[config.mk]
export PLATFORM = ihp-sg13g2
export DESIGN_NAME = load_store_unit_flat
export DESIGN_NICKNAME = d
export VERILOG_FILES = /design/src/rtl/load_store_unit_if.sv /design/src/rtl/load_store_unit.sv /design/src/flat_wrapper.sv
export SDC_FILE = /design/constraint.sdc
export NUM_CORES = 1
export LEC_CHECK = 0
export BUFFER_PORTS_ARGS = -buffer_cell sg13g2_buf_4
export CORE_MARGIN = 24
export CORE_UTILIZATION = 40
export DETAILED_ROUTE_END_ITERATION = 8
export GPL_ROUTABILITY_DRIVEN = 0
export GPL_TIMING_DRIVEN = 0
export PLACE_DENSITY = 0.66
export SLEW_MARGIN = 15
export SYNTH_ARGS = -nofsm -noshare
export SYNTH_HDL_FRONTEND = slang
export SYNTH_SLANG_ARGS = --single-unit
[constraint.sdc]
create_clock -name clk -period 1.75 [get_ports clk]
set_clock_uncertainty 0.1 [all_clocks]
set_input_delay 0.0875 -clock clk [delete_from_list [all_inputs] [get_ports clk]]
set_output_delay 0.0875 -clock clk [all_outputs]
set_load 0.005 [all_outputs]
[src/rtl/load_store_unit_if.sv]
`default_nettype none
// ============================================================================
// Module   : load_store_unit_if
// Purpose  : Bundles the CPU request/response signals and the data-memory
//            bus of the load/store unit into one interface.
// Ports    : none (signals only)
//   CPU side    : req_read, req_write, funct3, addr, wdata  -> unit
//                 busy, done, rdata, fault                   <- unit
//   Memory side : mem_en, mem_we, mem_addr, mem_wdata        <- unit
//                 mem_rdata                                   -> unit
// Modports : master - the environment (CPU datapath plus data memory)
//            slave  - the load/store unit itself
// Revision : 1.0 - initial release
// ============================================================================
interface load_store_unit_if #(
    parameter int MEM_ADDR_W = 6
);
    logic                  req_read;
    logic                  req_write;
    logic [2:0]            funct3;
    logic [31:0]           addr;
    logic [31:0]           wdata;
    logic                  busy;
    logic                  done;
    logic [31:0]           rdata;
    logic                  fault;
    logic                  mem_en;
    logic                  mem_we;
    logic [MEM_ADDR_W-1:0] mem_addr;
    logic [31:0]           mem_wdata;
    logic [31:0]           mem_rdata;

    modport master (
        output req_read, req_write, funct3, addr, wdata, mem_rdata,
        input  busy, done, rdata, fault, mem_en, mem_we, mem_addr, mem_wdata
    );

    modport slave (
        input  req_read, req_write, funct3, addr, wdata, mem_rdata,
        output busy, done, rdata, fault, mem_en, mem_we, mem_addr, mem_wdata
    );
endinterface
`default_nettype wire

[src/rtl/load_store_unit.sv]
`default_nettype none
// ============================================================================
// Module   : load_store_unit
// Purpose  : Multi-cycle load/store unit between the CPU datapath and a
//            word-organised data memory without byte enables. Performs
//            LB/LH/LW/LBU/LHU and SB/SH/SW; sub-word stores are done as
//            read-modify-write. Stalls the CPU through busy and reports
//            misaligned or illegal accesses through fault without touching
//            memory.
// Ports    : clk  - clock, rising edge
//            rst  - synchronous active-high reset
//            bus  - load_store_unit_if.slave (CPU request/response and
//                   data-memory bus)
// Revision : 1.0 - initial release
// ============================================================================
module load_store_unit #(
    parameter int MEM_ADDR_W = 6
) (
    input  logic              clk,
    input  logic              rst,
    load_store_unit_if.slave  bus
);

    typedef enum logic [2:0] {
        S_IDLE    = 3'd0,
        S_RD      = 3'd1,
        S_RD_WAIT = 3'd2,
        S_WR      = 3'd3,
        S_DONE    = 3'd4
    } state_t;

    localparam logic [1:0] C_SIZE_HALF = 2'b01;
    localparam logic [1:0] C_SIZE_WORD = 2'b10;

    state_t                state_q,     state_d;
    logic                  done_q,      done_d;
    logic                  fault_q,     fault_d;
    logic [31:0]           rdata_q,     rdata_d;
    logic                  mem_en_q,    mem_en_d;
    logic                  mem_we_q,    mem_we_d;
    logic [MEM_ADDR_W-1:0] mem_addr_q,  mem_addr_d;
    logic [31:0]           mem_wdata_q, mem_wdata_d;

    // Request attributes captured at acceptance
    logic [1:0]            byte_off_q,  byte_off_d;
    logic [2:0]            funct3_q,    funct3_d;
    logic [15:0]           wdata_lo_q,  wdata_lo_d;
    logic                  is_store_q,  is_store_d;

    logic                  w_req;
    logic                  w_legal;
    logic                  w_misaligned;
    logic                  w_fault;
    logic [7:0]            w_byte;
    logic [15:0]           w_half;
    logic [31:0]           w_load_val;
    logic [31:0]           w_merged;

    // ------------------------------------------------------------------
    // Decode of the incoming request (only meaningful in IDLE)
    // ------------------------------------------------------------------
    always_comb begin
        w_req        = bus.req_read | bus.req_write;
        w_legal      = 1'b0;
        w_misaligned = 1'b0;
        // A simultaneous read and write request is handled as a store
        if (bus.req_write) begin
            w_legal = (bus.funct3 == 3'b000) || (bus.funct3 == 3'b001) ||
                      (bus.funct3 == 3'b010);
        end else begin
            w_legal = (bus.funct3 == 3'b000) || (bus.funct3 == 3'b001) ||
                      (bus.funct3 == 3'b010) || (bus.funct3 == 3'b100) ||
                      (bus.funct3 == 3'b101);
        end
        case (bus.funct3[1:0])
            C_SIZE_HALF: w_misaligned = bus.addr[0];
            C_SIZE_WORD: w_misaligned = (bus.addr[1:0] != 2'b00);
            default:     w_misaligned = 1'b0;
        endcase
        w_fault = !w_legal || w_misaligned;
    end

    // ------------------------------------------------------------------
    // Read-data path: load extraction and sub-word store merge
    // ------------------------------------------------------------------
    always_comb begin
        w_byte = bus.mem_rdata[{byte_off_q, 3'b000} +: 8];
        w_half = byte_off_q[1] ? bus.mem_rdata[31:16] : bus.mem_rdata[15:0];

        case (funct3_q)
            3'b000:  w_load_val = {{24{w_byte[7]}}, w_byte};
            3'b001:  w_load_val = {{16{w_half[15]}}, w_half};
            3'b100:  w_load_val = {24'd0, w_byte};
            3'b101:  w_load_val = {16'd0, w_half};
            default: w_load_val = bus.mem_rdata;
        endcase

        // funct3[0] distinguishes SH (1) from SB (0) for sub-word stores
        w_merged = bus.mem_rdata;
        if (funct3_q[0]) begin
            if (byte_off_q[1]) begin
                w_merged[31:16] = wdata_lo_q;
            end else begin
                w_merged[15:0]  = wdata_lo_q;
            end
        end else begin
            w_merged[{byte_off_q, 3'b000} +: 8] = wdata_lo_q[7:0];
        end
    end

    // ------------------------------------------------------------------
    // Next-state and registered-output logic. Outputs are computed from
    // the state being entered so that they are valid for the whole of
    // that state.
    // ------------------------------------------------------------------
    always_comb begin
        state_d     = state_q;
        done_d      = 1'b0;
        fault_d     = 1'b0;
        rdata_d     = rdata_q;
        mem_en_d    = 1'b0;
        mem_we_d    = 1'b0;
        mem_addr_d  = mem_addr_q;
        mem_wdata_d = mem_wdata_q;
        byte_off_d  = byte_off_q;
        funct3_d    = funct3_q;
        wdata_lo_d  = wdata_lo_q;
        is_store_d  = is_store_q;

        case (state_q)
            S_IDLE: begin
                if (w_req) begin
                    byte_off_d = bus.addr[1:0];
                    funct3_d   = bus.funct3;
                    wdata_lo_d = bus.wdata[15:0];
                    is_store_d = bus.req_write;
                    if (w_fault) begin
                        state_d = S_DONE;
                        done_d  = 1'b1;
                        fault_d = 1'b1;
                    end else if (bus.req_write &&
                                 (bus.funct3[1:0] == C_SIZE_WORD)) begin
                        // Full-word store needs no read
                        state_d     = S_WR;
                        mem_en_d    = 1'b1;
                        mem_we_d    = 1'b1;
                        mem_addr_d  = bus.addr[MEM_ADDR_W+1:2];
                        mem_wdata_d = bus.wdata;
                    end else begin
                        // Loads and sub-word stores start with a read
                        state_d    = S_RD;
                        mem_en_d   = 1'b1;
                        mem_addr_d = bus.addr[MEM_ADDR_W+1:2];
                    end
                end
            end
            S_RD: begin
                state_d = S_RD_WAIT;
            end
            S_RD_WAIT: begin
                if (is_store_q) begin
                    state_d     = S_WR;
                    mem_en_d    = 1'b1;
                    mem_we_d    = 1'b1;
                    mem_wdata_d = w_merged;
                end else begin
                    state_d = S_DONE;
                    done_d  = 1'b1;
                    rdata_d = w_load_val;
                end
            end
            S_WR: begin
                state_d = S_DONE;
                done_d  = 1'b1;
            end
            S_DONE: begin
                state_d = S_IDLE;
            end
            default: begin
                state_d = S_IDLE;
            end
        endcase
    end

    always_ff @(posedge clk) begin
        if (rst) begin
            state_q     <= S_IDLE;
            done_q      <= 1'b0;
            fault_q     <= 1'b0;
            rdata_q     <= 32'd0;
            mem_en_q    <= 1'b0;
            mem_we_q    <= 1'b0;
            mem_addr_q  <= '0;
            mem_wdata_q <= 32'd0;
            byte_off_q  <= 2'd0;
            funct3_q    <= 3'd0;
            wdata_lo_q  <= 16'd0;
            is_store_q  <= 1'b0;
        end else begin
            state_q     <= state_d;
            done_q      <= done_d;
            fault_q     <= fault_d;
            rdata_q     <= rdata_d;
            mem_en_q    <= mem_en_d;
            mem_we_q    <= mem_we_d;
            mem_addr_q  <= mem_addr_d;
            mem_wdata_q <= mem_wdata_d;
            byte_off_q  <= byte_off_d;
            funct3_q    <= funct3_d;
            wdata_lo_q  <= wdata_lo_d;
            is_store_q  <= is_store_d;
        end
    end

    // busy rises combinationally with the request so the CPU stalls in the
    // acceptance cycle; it is low in DONE so the CPU advances as DONE ends.
    assign bus.busy = ((state_q == S_IDLE) && w_req && !rst) ||
                      (state_q == S_RD) || (state_q == S_RD_WAIT) ||
                      (state_q == S_WR);

    assign bus.done      = done_q;
    assign bus.fault     = fault_q;
    assign bus.rdata     = rdata_q;
    assign bus.mem_en    = mem_en_q;
    assign bus.mem_we    = mem_we_q;
    assign bus.mem_addr  = mem_addr_q;
    assign bus.mem_wdata = mem_wdata_q;

endmodule
`default_nettype wire
[src/flat_wrapper.sv]
// flat-port wrapper written by rule: the top's interface ports become plain ports
module load_store_unit_flat 
#(
    parameter int MEM_ADDR_W = 6
)
  (clk, rst, bus_req_read, bus_req_write, bus_funct3, bus_addr, bus_wdata, bus_mem_rdata, bus_busy, bus_done, bus_rdata, bus_fault, bus_mem_en, bus_mem_we, bus_mem_addr, bus_mem_wdata);
  load_store_unit_if #(.MEM_ADDR_W(MEM_ADDR_W)) bus_i ();
  input  logic clk;
  input  logic rst;
  input wire logic [$bits(bus_i.req_read)-1:0] bus_req_read;
  input wire logic [$bits(bus_i.req_write)-1:0] bus_req_write;
  input wire logic [$bits(bus_i.funct3)-1:0] bus_funct3;
  input wire logic [$bits(bus_i.addr)-1:0] bus_addr;
  input wire logic [$bits(bus_i.wdata)-1:0] bus_wdata;
  input wire logic [$bits(bus_i.mem_rdata)-1:0] bus_mem_rdata;
  output wire logic [$bits(bus_i.busy)-1:0] bus_busy;
  output wire logic [$bits(bus_i.done)-1:0] bus_done;
  output wire logic [$bits(bus_i.rdata)-1:0] bus_rdata;
  output wire logic [$bits(bus_i.fault)-1:0] bus_fault;
  output wire logic [$bits(bus_i.mem_en)-1:0] bus_mem_en;
  output wire logic [$bits(bus_i.mem_we)-1:0] bus_mem_we;
  output wire logic [$bits(bus_i.mem_addr)-1:0] bus_mem_addr;
  output wire logic [$bits(bus_i.mem_wdata)-1:0] bus_mem_wdata;
  assign bus_i.req_read = bus_req_read;
  assign bus_i.req_write = bus_req_write;
  assign bus_i.funct3 = bus_funct3;
  assign bus_i.addr = bus_addr;
  assign bus_i.wdata = bus_wdata;
  assign bus_i.mem_rdata = bus_mem_rdata;
  assign bus_busy = bus_i.busy;
  assign bus_done = bus_i.done;
  assign bus_rdata = bus_i.rdata;
  assign bus_fault = bus_i.fault;
  assign bus_mem_en = bus_i.mem_en;
  assign bus_mem_we = bus_i.mem_we;
  assign bus_mem_addr = bus_i.mem_addr;
  assign bus_mem_wdata = bus_i.mem_wdata;
  load_store_unit #(.MEM_ADDR_W(MEM_ADDR_W)) u_core (.clk(clk), .rst(rst), .bus(bus_i));
endmodule
==> results of run 1 <==
where the power goes:
part / switching, uW / internal, uW
combinational: 484 / 472
sequential: 51.7 / 3200
clock: 702 / 1390
total: 1240 / 5060
layout by cell type (no fill, tap or decap), types with 24 or more instances in the layout:
| cell type | count |
|---|---|
| dfrbpq_1 | 99 |
| a221oi_1 | 48 |
| dlygate4sd3_1 | 75 |
| nand2b_1 | 26 |
| nand2_1 | 75 |
| nor2_1 | 52 |
| buf_4 | 162 |
| inv_1 | 49 |
| a21oi_1 | 51 |
| buf_1 | 78 |
| nand3b_1 | 27 |
| o21ai_1 | 59 |
| tiehi | 99 |
| buf_2 | 24 |
| nor3_1 | 27 |
cell families (layout without fill, tap and decap cells):
kind of cell	Yosys count	in the layout	synth area share [%]
and+or+nand+nor	254	254	21.49
AOI/OAI and AO/OA	183	183	19.32
buffers and inverters	100	413	8.400
DFF	99	99	47.17
muxes	19	19	3.547
other	1	99	0.07059
layout make-up:
class / count / area [sq um] / share of cell area (%)
Sequential cell: 99 / 4850 / 30.79
Multi-Input combinational cell: 456 / 4594 / 29.17
Timing Repair Buffer: 284 / 3908 / 24.82
Clock buffer: 17 / 749.3 / 4.758
Tie cell: 99 / 718.5 / 4.562
Buffer: 63 / 662.3 / 4.205
Inverter: 36 / 196.0 / 1.244
Clock inverter: 13 / 70.76 / 0.4493
sequential cells by signal (all words and copies together), names as in the netlist:
signal / cells
u_core.is_store_q: 1
u_core.bus.mem_we: 1
u_core.bus.mem_addr: 6
u_core.bus.mem_wdata: 32
u_core.state_q: 3
u_core.bus.mem_en: 1
u_core.byte_off_q: 2
u_core.funct3_q: 3
u_core.bus.fault: 1
u_core.bus.done: 1
u_core.wdata_lo_q: 16
u_core.bus.rdata: 32
per-stage QoR:
step	setup WS (ns)	instance area (sq um)	util, %
floorplan	0.4963	10990	-
global placement	0.1924	13200	53.13
detailed placement	-0.3886	13580	54.64
CTS	0.01489	15690	63.14
global route	0.001388	15750	63.39
finish	0.06900	15750	63.39
worst max path at each step:
stage / end / slack [ns] / start / depth (start not counted)
2_1_floorplan: u_core.bus.mem_wdata[11] / 0.50 / u_core.state_q[0] / 8
3_3_place_gp: u_core.bus.mem_wdata[12] / 0.19 / u_core.state_q[0] / 8
3_5_place_dp: u_core.bus.mem_wdata[13] / -0.39 / u_core.state_q[0] / 11
4_1_cts: u_core.bus.mem_wdata[15] / 0.01 / u_core.state_q[2] / 10
5_1_grt: u_core.bus.rdata[5] / 0.001 / u_core.byte_off_q[0] / 11
6_report: u_core.bus.mem_wdata[13] / 0.07 / u_core.state_q[0] / 11
worst max-delay path, cell delays in order (launching register included):
cell and delay, ns:
dfrbpq_1 0.18, buf_8 0.08, nor3_2 0.10, nand4_1 0.27
buf_4 0.16, buf_8 0.08, and2_1 0.09, buf_8 0.08
buf_8 0.09, buf_16 0.08, buf_4 0.09, a221oi_1 0.14
what timing repair did:
item,4_1_cts,5_1_grt
gates resized for setup,11,11
endpoints found under the setup margin,39,45
setup buffers,3,2
hold buffers,75,0
hold endpoints to repair,90,0
pin swaps,3,8
per-layer routing:
layer   share of wire, %  up-vias  routed length, um  GRT usage [%]
Metal1                 -     3095                  -              -
Metal5              0.16        -                 53              0
Metal3                46      288              15200          16.69
Metal2                49     2929              16170          24.96
Metal4               5.5       15               1819         0.4007
==> summary.txt, run 1 <==
Status
  – Status: finished with violations
  – Failing checks: fanout limit

Critical path
  – Critical path type: flip-flop to flip-flop
  – Critical Path AT: ~1.7 ns
  – RR Endpoint: u_core.bus.mem_wdata[13]
  – Critical Path Source Type: flip-flop
  – Critical path endpoint category: flip-flop
  – Crit path required time: ~1.8 ns
  – Path depth of the worst reg2reg path: 11
  – Crit-path max FO: 8
  – Reg2reg start: u_core.state_q[0]
  – R2R Setup Slk: 0.07 ns

Synth
  – Yosys cell types: 30
  – Syn. warnings: 1
  – Synth area leaders: dfrbpq_1 47%, a221oi_1 6.8%, nand2_1 5.3%, o21ai_1 5.2%, a21oi_1 4.5%
  – Most frequent cell after synthesis: dfrbpq_1
  – Synth Flop Type: dfrbpq_1
  – Synth cell count leaders: 99 x dfrbpq_1, 75 x nand2_1, 59 x o21ai_1
  – Register bit total from synthesis: between 90 and 100
  – Leading area contributor after synthesis: dfrbpq_1
  – Mapped Cells: approximately 660
  – Yosys top cell area share: 47.17%
  – Post-Syn Area: 10280 sq um
  – Syn_area_per_cell: 15.67 sq um
  – Seq/Total Area, Yosys: 47.17%

Global routing
  – Largest net degree at the start of global routing: 17
  – Total track usage: 10.28%
  – Total gr overflow: 0
  – Initial antenna violation count: 0
  – First-pass GRT wire length: 48.78 mm
  – Vias in the first global route: 6493

Route
  – Drt total wl: 33.24 mm
  – Post-route DRC: 0
  – Iteration count of the initial detailed-routing pass: 5
  – Final ANT Viol Nets: 0
  – DRT iter0 DRCs: roughly 460
  – WL/cell: 31.15 um
  – Vias per cell: 5.930
  – DR vias: 6327

STA
  – Slew HR: 88.53%
  – Slew of the pin with the lowest slew margin: 0.2876 ns
  – Worst hold slack: a little over 0.04 ns
  – Tmin final: 1.681 ns
  – Final worst path period share: 96.06%
  – Endpoints failing setup: 0
  – Fmax: 0.5949 GHz
  – Count of final hold-check violations: 0
  – Final TNS setup: 0 ns
  – RSZ-0062 raised after global routing: no
  – Max-fanout violation count: 1
  – Slew Viols, Final: 0

Layout
  – Post-layout nets: roughly 1200
  – Area Growth Syn to Fin: 53.17%
  – Share of cells above drive strength 1: 20.52%
  – Fill cells: 1249
  – Antenna diode count: 0
  – Final cell count without fillers: 1067

Die
  – Initial Utilization: 41.38%
  – Die X: 208.3 um
  – Site Rows: 41
  – Top-Level Pins: 178
  – Tapcells: 0
  – Core Area: 24850 sq um
  – Die H: 208.3 um
  – DIE AREA: 43400 sq um

Placed design
  – DP HPWL: around 27 mm
  – Port bufs: 152
  – Placed cell count: 958

Power
  – Peak VDD IR: just over 0.007 V
  – Static Leak: between 0.6 and 0.7 uW
  – Power Total: 6297 uW
  – Power per cell area: between 300 and 400 nW/um^2

Clocking
  – Clock tree sinks: a little under 100
  – Skew-Pair Late Insertion Delay: roughly 0.3 ns
  – Htree depth: 4
  – Cts bufs inserted: 17
  – Root buf cell: buf_8
  – CTS tree: done
  – Clk buf depth: 2
  – Worst-path clk slew: ~0.03 ns

Min path
  – Min-delay src: bus_mem_rdata[5]
  – Hold path cells: 3
  – Type of the worst min-delay path: input pin to flip-flop
  – Worst Hold Path EP: u_core.bus.rdata[5]

Flow run
  – Max_cap viols: 0
(Power assumes the default switching activity.)
==> inputs of run 2 (changes only) <==
--- a/config.mk
+++ b/config.mk
@@ -6,7 +6,6 @@
 export NUM_CORES = 1
 export LEC_CHECK = 0
 export BUFFER_PORTS_ARGS = -buffer_cell sg13g2_buf_4
-export CORE_MARGIN = 24
 export CORE_UTILIZATION = 40
 export DETAILED_ROUTE_END_ITERATION = 8
 export GPL_ROUTABILITY_DRIVEN = 0
==> constraint.sdc (replaced) <==
create_clock -name clk -period 1.75 [get_ports clk]
set_clock_uncertainty 0.1 [all_clocks]
set_input_delay 0.525 -clock clk [delete_from_list [all_inputs] [get_ports clk]]
set_output_delay 0.525 -clock clk [all_outputs]
set_load 0.005 [all_outputs]
==> summary.txt, run 2 (synthesized netlist as in run 1, its figures left out) <==
Global routing
  – Largest net degree at the start of global routing: 17
  – Total gr overflow: 0
  – Vias in the first global route: 6089
  – Total track usage: a little over a tenth
  – Initial antenna violation count: 0
  – First-pass GRT wire length: 44.62 mm

Critical path
  – Critical path endpoint category: output port
  – Critical Path AT: 1.04 ns
  – Top cell family by delay on the critical path: buffers and inverters
  – Crit-path max FO: 8
  – Crit path required time: 1.12 ns
  – CP Cell Sequence: buf_2 > buf_8 > nor2_1 > nor3_1 > nor2_1 > buf_4
  – Crit path top cell by count: nor2_1
  – CP max stage cell: buf_8
  – CP max stage delay: 0.11 ns
  – Worst path bufs/invs: 3
  – Critical Path Source Type: input pin
  – Critical path type: input pin to output port

Layout
  – Final core utilization: 57.48%
  – Most frequent cells in the layout: 160 x buf_4, 99 x dfrbpq_1, 99 x tiehi
  – Post-layout nets: between 1000 and 1500
  – Share of cells above drive strength 1: 21.99%
  – Most common cell after layout, fill and taps aside: buf_4
  – Antenna diode count: 0
  – Fill cells: 1416
  – Area Growth Syn to Fin: 41.86%
  – Finished Cell Area: 14590 sq um

Placed design
  – Area after DPL: about 14000 sq um
  – DP HPWL: 25.15 mm
  – Port bufs: 152

Clocking
  – Worst-path clk slew: 0.03 ns
  – Skew-Pair Late Insertion Delay: about 0.30 ns
  – Cts bufs inserted: 17
  – CTS tree: done
  – Clock tree sinks: just under 100
  – Clk buf depth: 2
  – Htree depth: 4
  – Root buf cell: buf_8

STA
  – Tmin final: 1.661 ns
  – Slew HR: 89.02%
  – Endpoints failing setup: 0
  – Count of final hold-check violations: 0
  – Final worst path period share: 94.89%
  – Slew Viols, Final: 0
  – Max-fanout violation count: 1
  – Final TNS setup: 0 ns
  – Slew of the pin with the lowest slew margin: about 0.28 ns
  – RSZ-0062 raised after global routing: no
  – Fmax: approximately 0.60 GHz

Flow run
  – Max_cap viols: 0

Die
  – Die X: 195.3 um
  – Die H: between 150 and 200 um
  – DIE AREA: 38150 sq um
  – Core Area: around 25000 sq um
  – Initial Utilization: about 41%
  – Tapcells: 0
  – Site Rows: 42
  – Top-Level Pins: 178

Route
  – Iteration count of the initial detailed-routing pass: 5
  – Drt total wl: 30.19 mm
  – Vias per cell: 5.820
  – WL/cell: slightly above 30 um
  – DR vias: a little under 6000
  – DRT iter0 DRCs: 423
  – Final ANT Viol Nets: 0
  – Post-route DRC: 0

Power
  – Power Total: 6180 uW
  – Peak VDD IR: 0.005341 V
  – Power per cell area: around 420 nW/um^2
  – Static Leak: 0.7736 uW

Min path
  – Type of the worst min-delay path: flip-flop to flip-flop

Status
  – Failing checks: fanout limit
  – Status: finished with violations
[run 2: changes by cell type in the layout (fill, tap and decap cells not counted), sizes merged]
| cell | previous run | this run |
|---|---|---|
| dlygate4sd3 | 75 | 0 |
| buf | 289 | 293 |
[run 2: path summary, 6_finish.rpt]
path                            start                  endpoint  slack [ns]  cells after the start
max                               rst                  bus_busy        0.09                      6
min          u_core.bus.mem_wdata[18]  u_core.bus.mem_wdata[18]        0.20                      2
max reg2reg         u_core.state_q[0]  u_core.bus.mem_wdata[13]        0.11                     10
min reg2reg  u_core.bus.mem_wdata[18]  u_core.bus.mem_wdata[18]        0.20                      2
[run 2: repair_timing]
item                                    in CTS  in global routing
endpoints found under the setup margin      42                 48
hold buffers                                 0                  0
setup buffers                                4                  5
pin swaps                                    4                  8
resized for setup                           13                 17
[run 2: stage by stage]
stage / cells / setup WS (ns) / hold WS (ns)
after floorplan: 754 / 0.1811 / 0.1818
after global placement: 906 / -0.1682 / 0.1879
after detailed placement: 958 / -0.7218 / 0.1915
after CTS: 992 / 0.01643 / 0.2009
after global routing: 996 / 0.002429 / 0.2134
final: 996 / 0.08945 / 0.1994
[run 2: area by class of cell]
| class | count | area [sq um] | area share (%) |
|---|---|---|---|
| plain buffers | 63 | 655.0 | 4.491 |
| tie cells | 99 | 718.5 | 4.926 |
| clock buffers | 17 | 749.3 | 5.137 |
| clock inverters | 13 | 70.76 | 0.4851 |
| flip-flops and latches | 99 | 4850 | 33.25 |
| inverters | 36 | 196.0 | 1.343 |
| multi-input cells | 456 | 4596 | 31.51 |
| repair buffers | 213 | 2751 | 18.86 |
[run 2: metal layers]
metal | up-vias | track usage [%] | routed length (um) | part of all wire, %
Metal2 | 2644 | 25.32 | 14670 | 49
Metal5 | - | 0 | 49 | 0.16
Metal1 | 2962 | - | - | -
Metal4 | 8 | 0.3361 | 1406 | 4.7
Metal3 | 183 | 17.61 | 14060 | 47
[run 2: tightest hold or removal path, delay by kind of cell, from the launching register on]
family           cells  cell delay [ns]
flip-flops           1             0.18
AND/OR/NAND/NOR      1             0.05
AO/OA/AOI/OAI        1             0.04
[run 2: where the power goes]
group | switching, uW | total [uW] | internal, uW
combinational | 460 | 847 | 387
clock | 698 | 2090 | 1390
sequential | 47.8 | 3240 | 3200
total | 1210 | 6180 | 4970
==> inputs of run 3 (changes only) <==
--- a/config.mk
+++ b/config.mk
@@ -7,6 +7,7 @@
 export LEC_CHECK = 0
 export BUFFER_PORTS_ARGS = -buffer_cell sg13g2_buf_4
 export CORE_UTILIZATION = 40
+export CTS_BUF_LIST = sg13g2_buf_8
 export DETAILED_ROUTE_END_ITERATION = 8
 export GPL_ROUTABILITY_DRIVEN = 0
 export GPL_TIMING_DRIVEN = 0
==> summary.txt, run 3 (synthesized netlist as in run 1, its figures left out) <==
Layout
  – Antenna diode count: 0
  – Final core utilization: between 50% and 60%
  – Fill cells: 1438
  – Post-layout nets: 1098
  – Share of cells above drive strength 1: 22.27%
  – Most common cell after layout, fill and taps aside: buf_4
  – Area Growth Syn to Fin: 40.27%
  – Most frequent cells in the layout: 158 x buf_4, 99 x dfrbpq_1, 99 x tiehi

Critical path
  – Critical Path AT: 1.67 ns
  – Critical path endpoint category: flip-flop
  – Critical Path Source Type: input pin
  – Crit path required time: approximately 1.8 ns
  – Critical path type: input pin to flip-flop
  – Crit-path max FO: 8

Clocking
  – Skew-Pair Late Insertion Delay: 0.24 ns
  – CTS tree: done
  – Cts bufs inserted: 17
  – Clk buf depth: 2
  – Htree depth: 4
  – Hold buffers post-CTS: 0
  – Clock tree sinks: 99
  – Worst-path clk slew: 0.03 ns
  – Root buf cell: buf_8

STA
  – Count of final hold-check violations: 0
  – Fmax: 0.5966 GHz
  – Endpoints failing setup: 0
  – RSZ-0062 raised after global routing: yes
  – Slew Viols, Final: 0
  – Slew HR: 88.04%
  – Slew of the pin with the lowest slew margin: 0.3000 ns
  – Final TNS setup: 0 ns
  – Max-fanout violation count: 1
  – Tmin final: 1.676 ns
  – Final worst path period share: 95.78%
  – Setup WS post-layout: roughly 0.074 ns

Route
  – DRT Metal2 WL: between 10 and 15 mm
  – DR WL Metal3: about 14 mm
  – DRT iter0 DRCs: 433
  – Drt total wl: 30.22 mm
  – Vias per cell: just under 6
  – Post-route DRC: 0
  – Final ANT Viol Nets: 0
  – WL/cell: 30.04 um
  – Metal4 Wirelength: 1.231 mm
  – Iteration count of the initial detailed-routing pass: 5
  – DR vias: just under 6000

Placed design
  – Port bufs: 152
  – Place WS: -0.7218 ns
  – DP HPWL: 25.15 mm

Power
  – Static Leak: 0.7746 uW
  – Power Total: 5411 uW
  – Peak VDD IR: between 0.005 and 0.006 V
  – Power per cell area: 375.2 nW/um^2

Global routing
  – Total track usage: between 10% and 20%
  – Total gr overflow: 0
  – Initial antenna violation count: 0
  – Vias in the first global route: 6078
  – Largest net degree at the start of global routing: 17
  – First-pass GRT wire length: 44.59 mm

Die
  – Initial Utilization: 40.52%
  – Top-Level Pins: 178
  – Tapcells: 0
  – Core Area: 25380 sq um
  – Die X: 195.3 um
  – DIE AREA: 38150 sq um
  – Die H: 195.3 um
  – Site Rows: 42

Status
  – Failing checks: fanout limit
  – Status: finished with violations

Flow run
  – Max_cap viols: 0

Min path
  – Type of the worst min-delay path: flip-flop to flip-flop
[run 3: cell count changes in the layout (fill, tap and decap cells not counted)]
cell / delta
buf_1: +7
buf_16: -13
buf_2: +2
buf_4: -2
buf_8: +16
nand2_1: -1
nand2_2: +1
nand2b_1: -1
nand2b_2: +1
[run 3: per-stage QoR]
stage               hold slack [ns]  instance area, sq um  instances
floorplan                    0.1818                 10990        754
global placement             0.1879                 13200        906
detailed placement           0.1915                 13580        958
CTS                          0.2017                 14190        993
global route                 0.2144                 14420       1006
finish                       0.1997                 14420       1006
[run 3: worst paths after layout]
check,cells past startpoint,slack [ns],to,startpoint
setup / recovery,10,0.07,u_core.bus.mem_wdata[13],bus_addr[0]
hold / removal,2,0.20,u_core.bus.mem_wdata[17],u_core.bus.mem_wdata[17]
setup reg to reg,10,0.11,u_core.bus.mem_wdata[13],u_core.state_q[0]
hold reg to reg,2,0.20,u_core.bus.mem_wdata[17],u_core.bus.mem_wdata[17]
[run 3: per-layer routing]
layer   track usage (%)  share of wire [%]  vias up
Metal5                0               0.20        -
Metal4           0.3361                4.1        7
Metal1                -                  -     2984
Metal2            25.29                 49     2629
Metal3            17.62                 46      181
[run 3: what timing repair did]
item	CTS	global route
endpoints found under the setup margin	43	58
resized for setup	18	24
setup buffers	5	14
pin swaps	6	6
[run 3: critical path: stages]
cell and delay [ns]:
buf_16 0.06, nor4_2 0.15, nand4_1 0.24, buf_4 0.14
buf_8 0.08, and2_2 0.11, buf_16 0.09, buf_16 0.07
buf_16 0.07, a221oi_1 0.13
[run 3: final cells by class]
cell class | count | area [sq um] | area share, %
tie cells | 99 | 718.5 | 4.982
multi-input cells | 456 | 4605 | 31.93
plain buffers | 63 | 664.1 | 4.604
inverters | 36 | 196.0 | 1.359
clock buffers | 17 | 401.0 | 2.780
clock inverters | 13 | 70.76 | 0.4906
repair buffers | 223 | 2918 | 20.23
flip-flops and latches | 99 | 4850 | 33.63
[run 3: power by group]
group          switching [uW]  internal [uW]
logic                     461            396
registers                47.4           3190
clock network             582            731
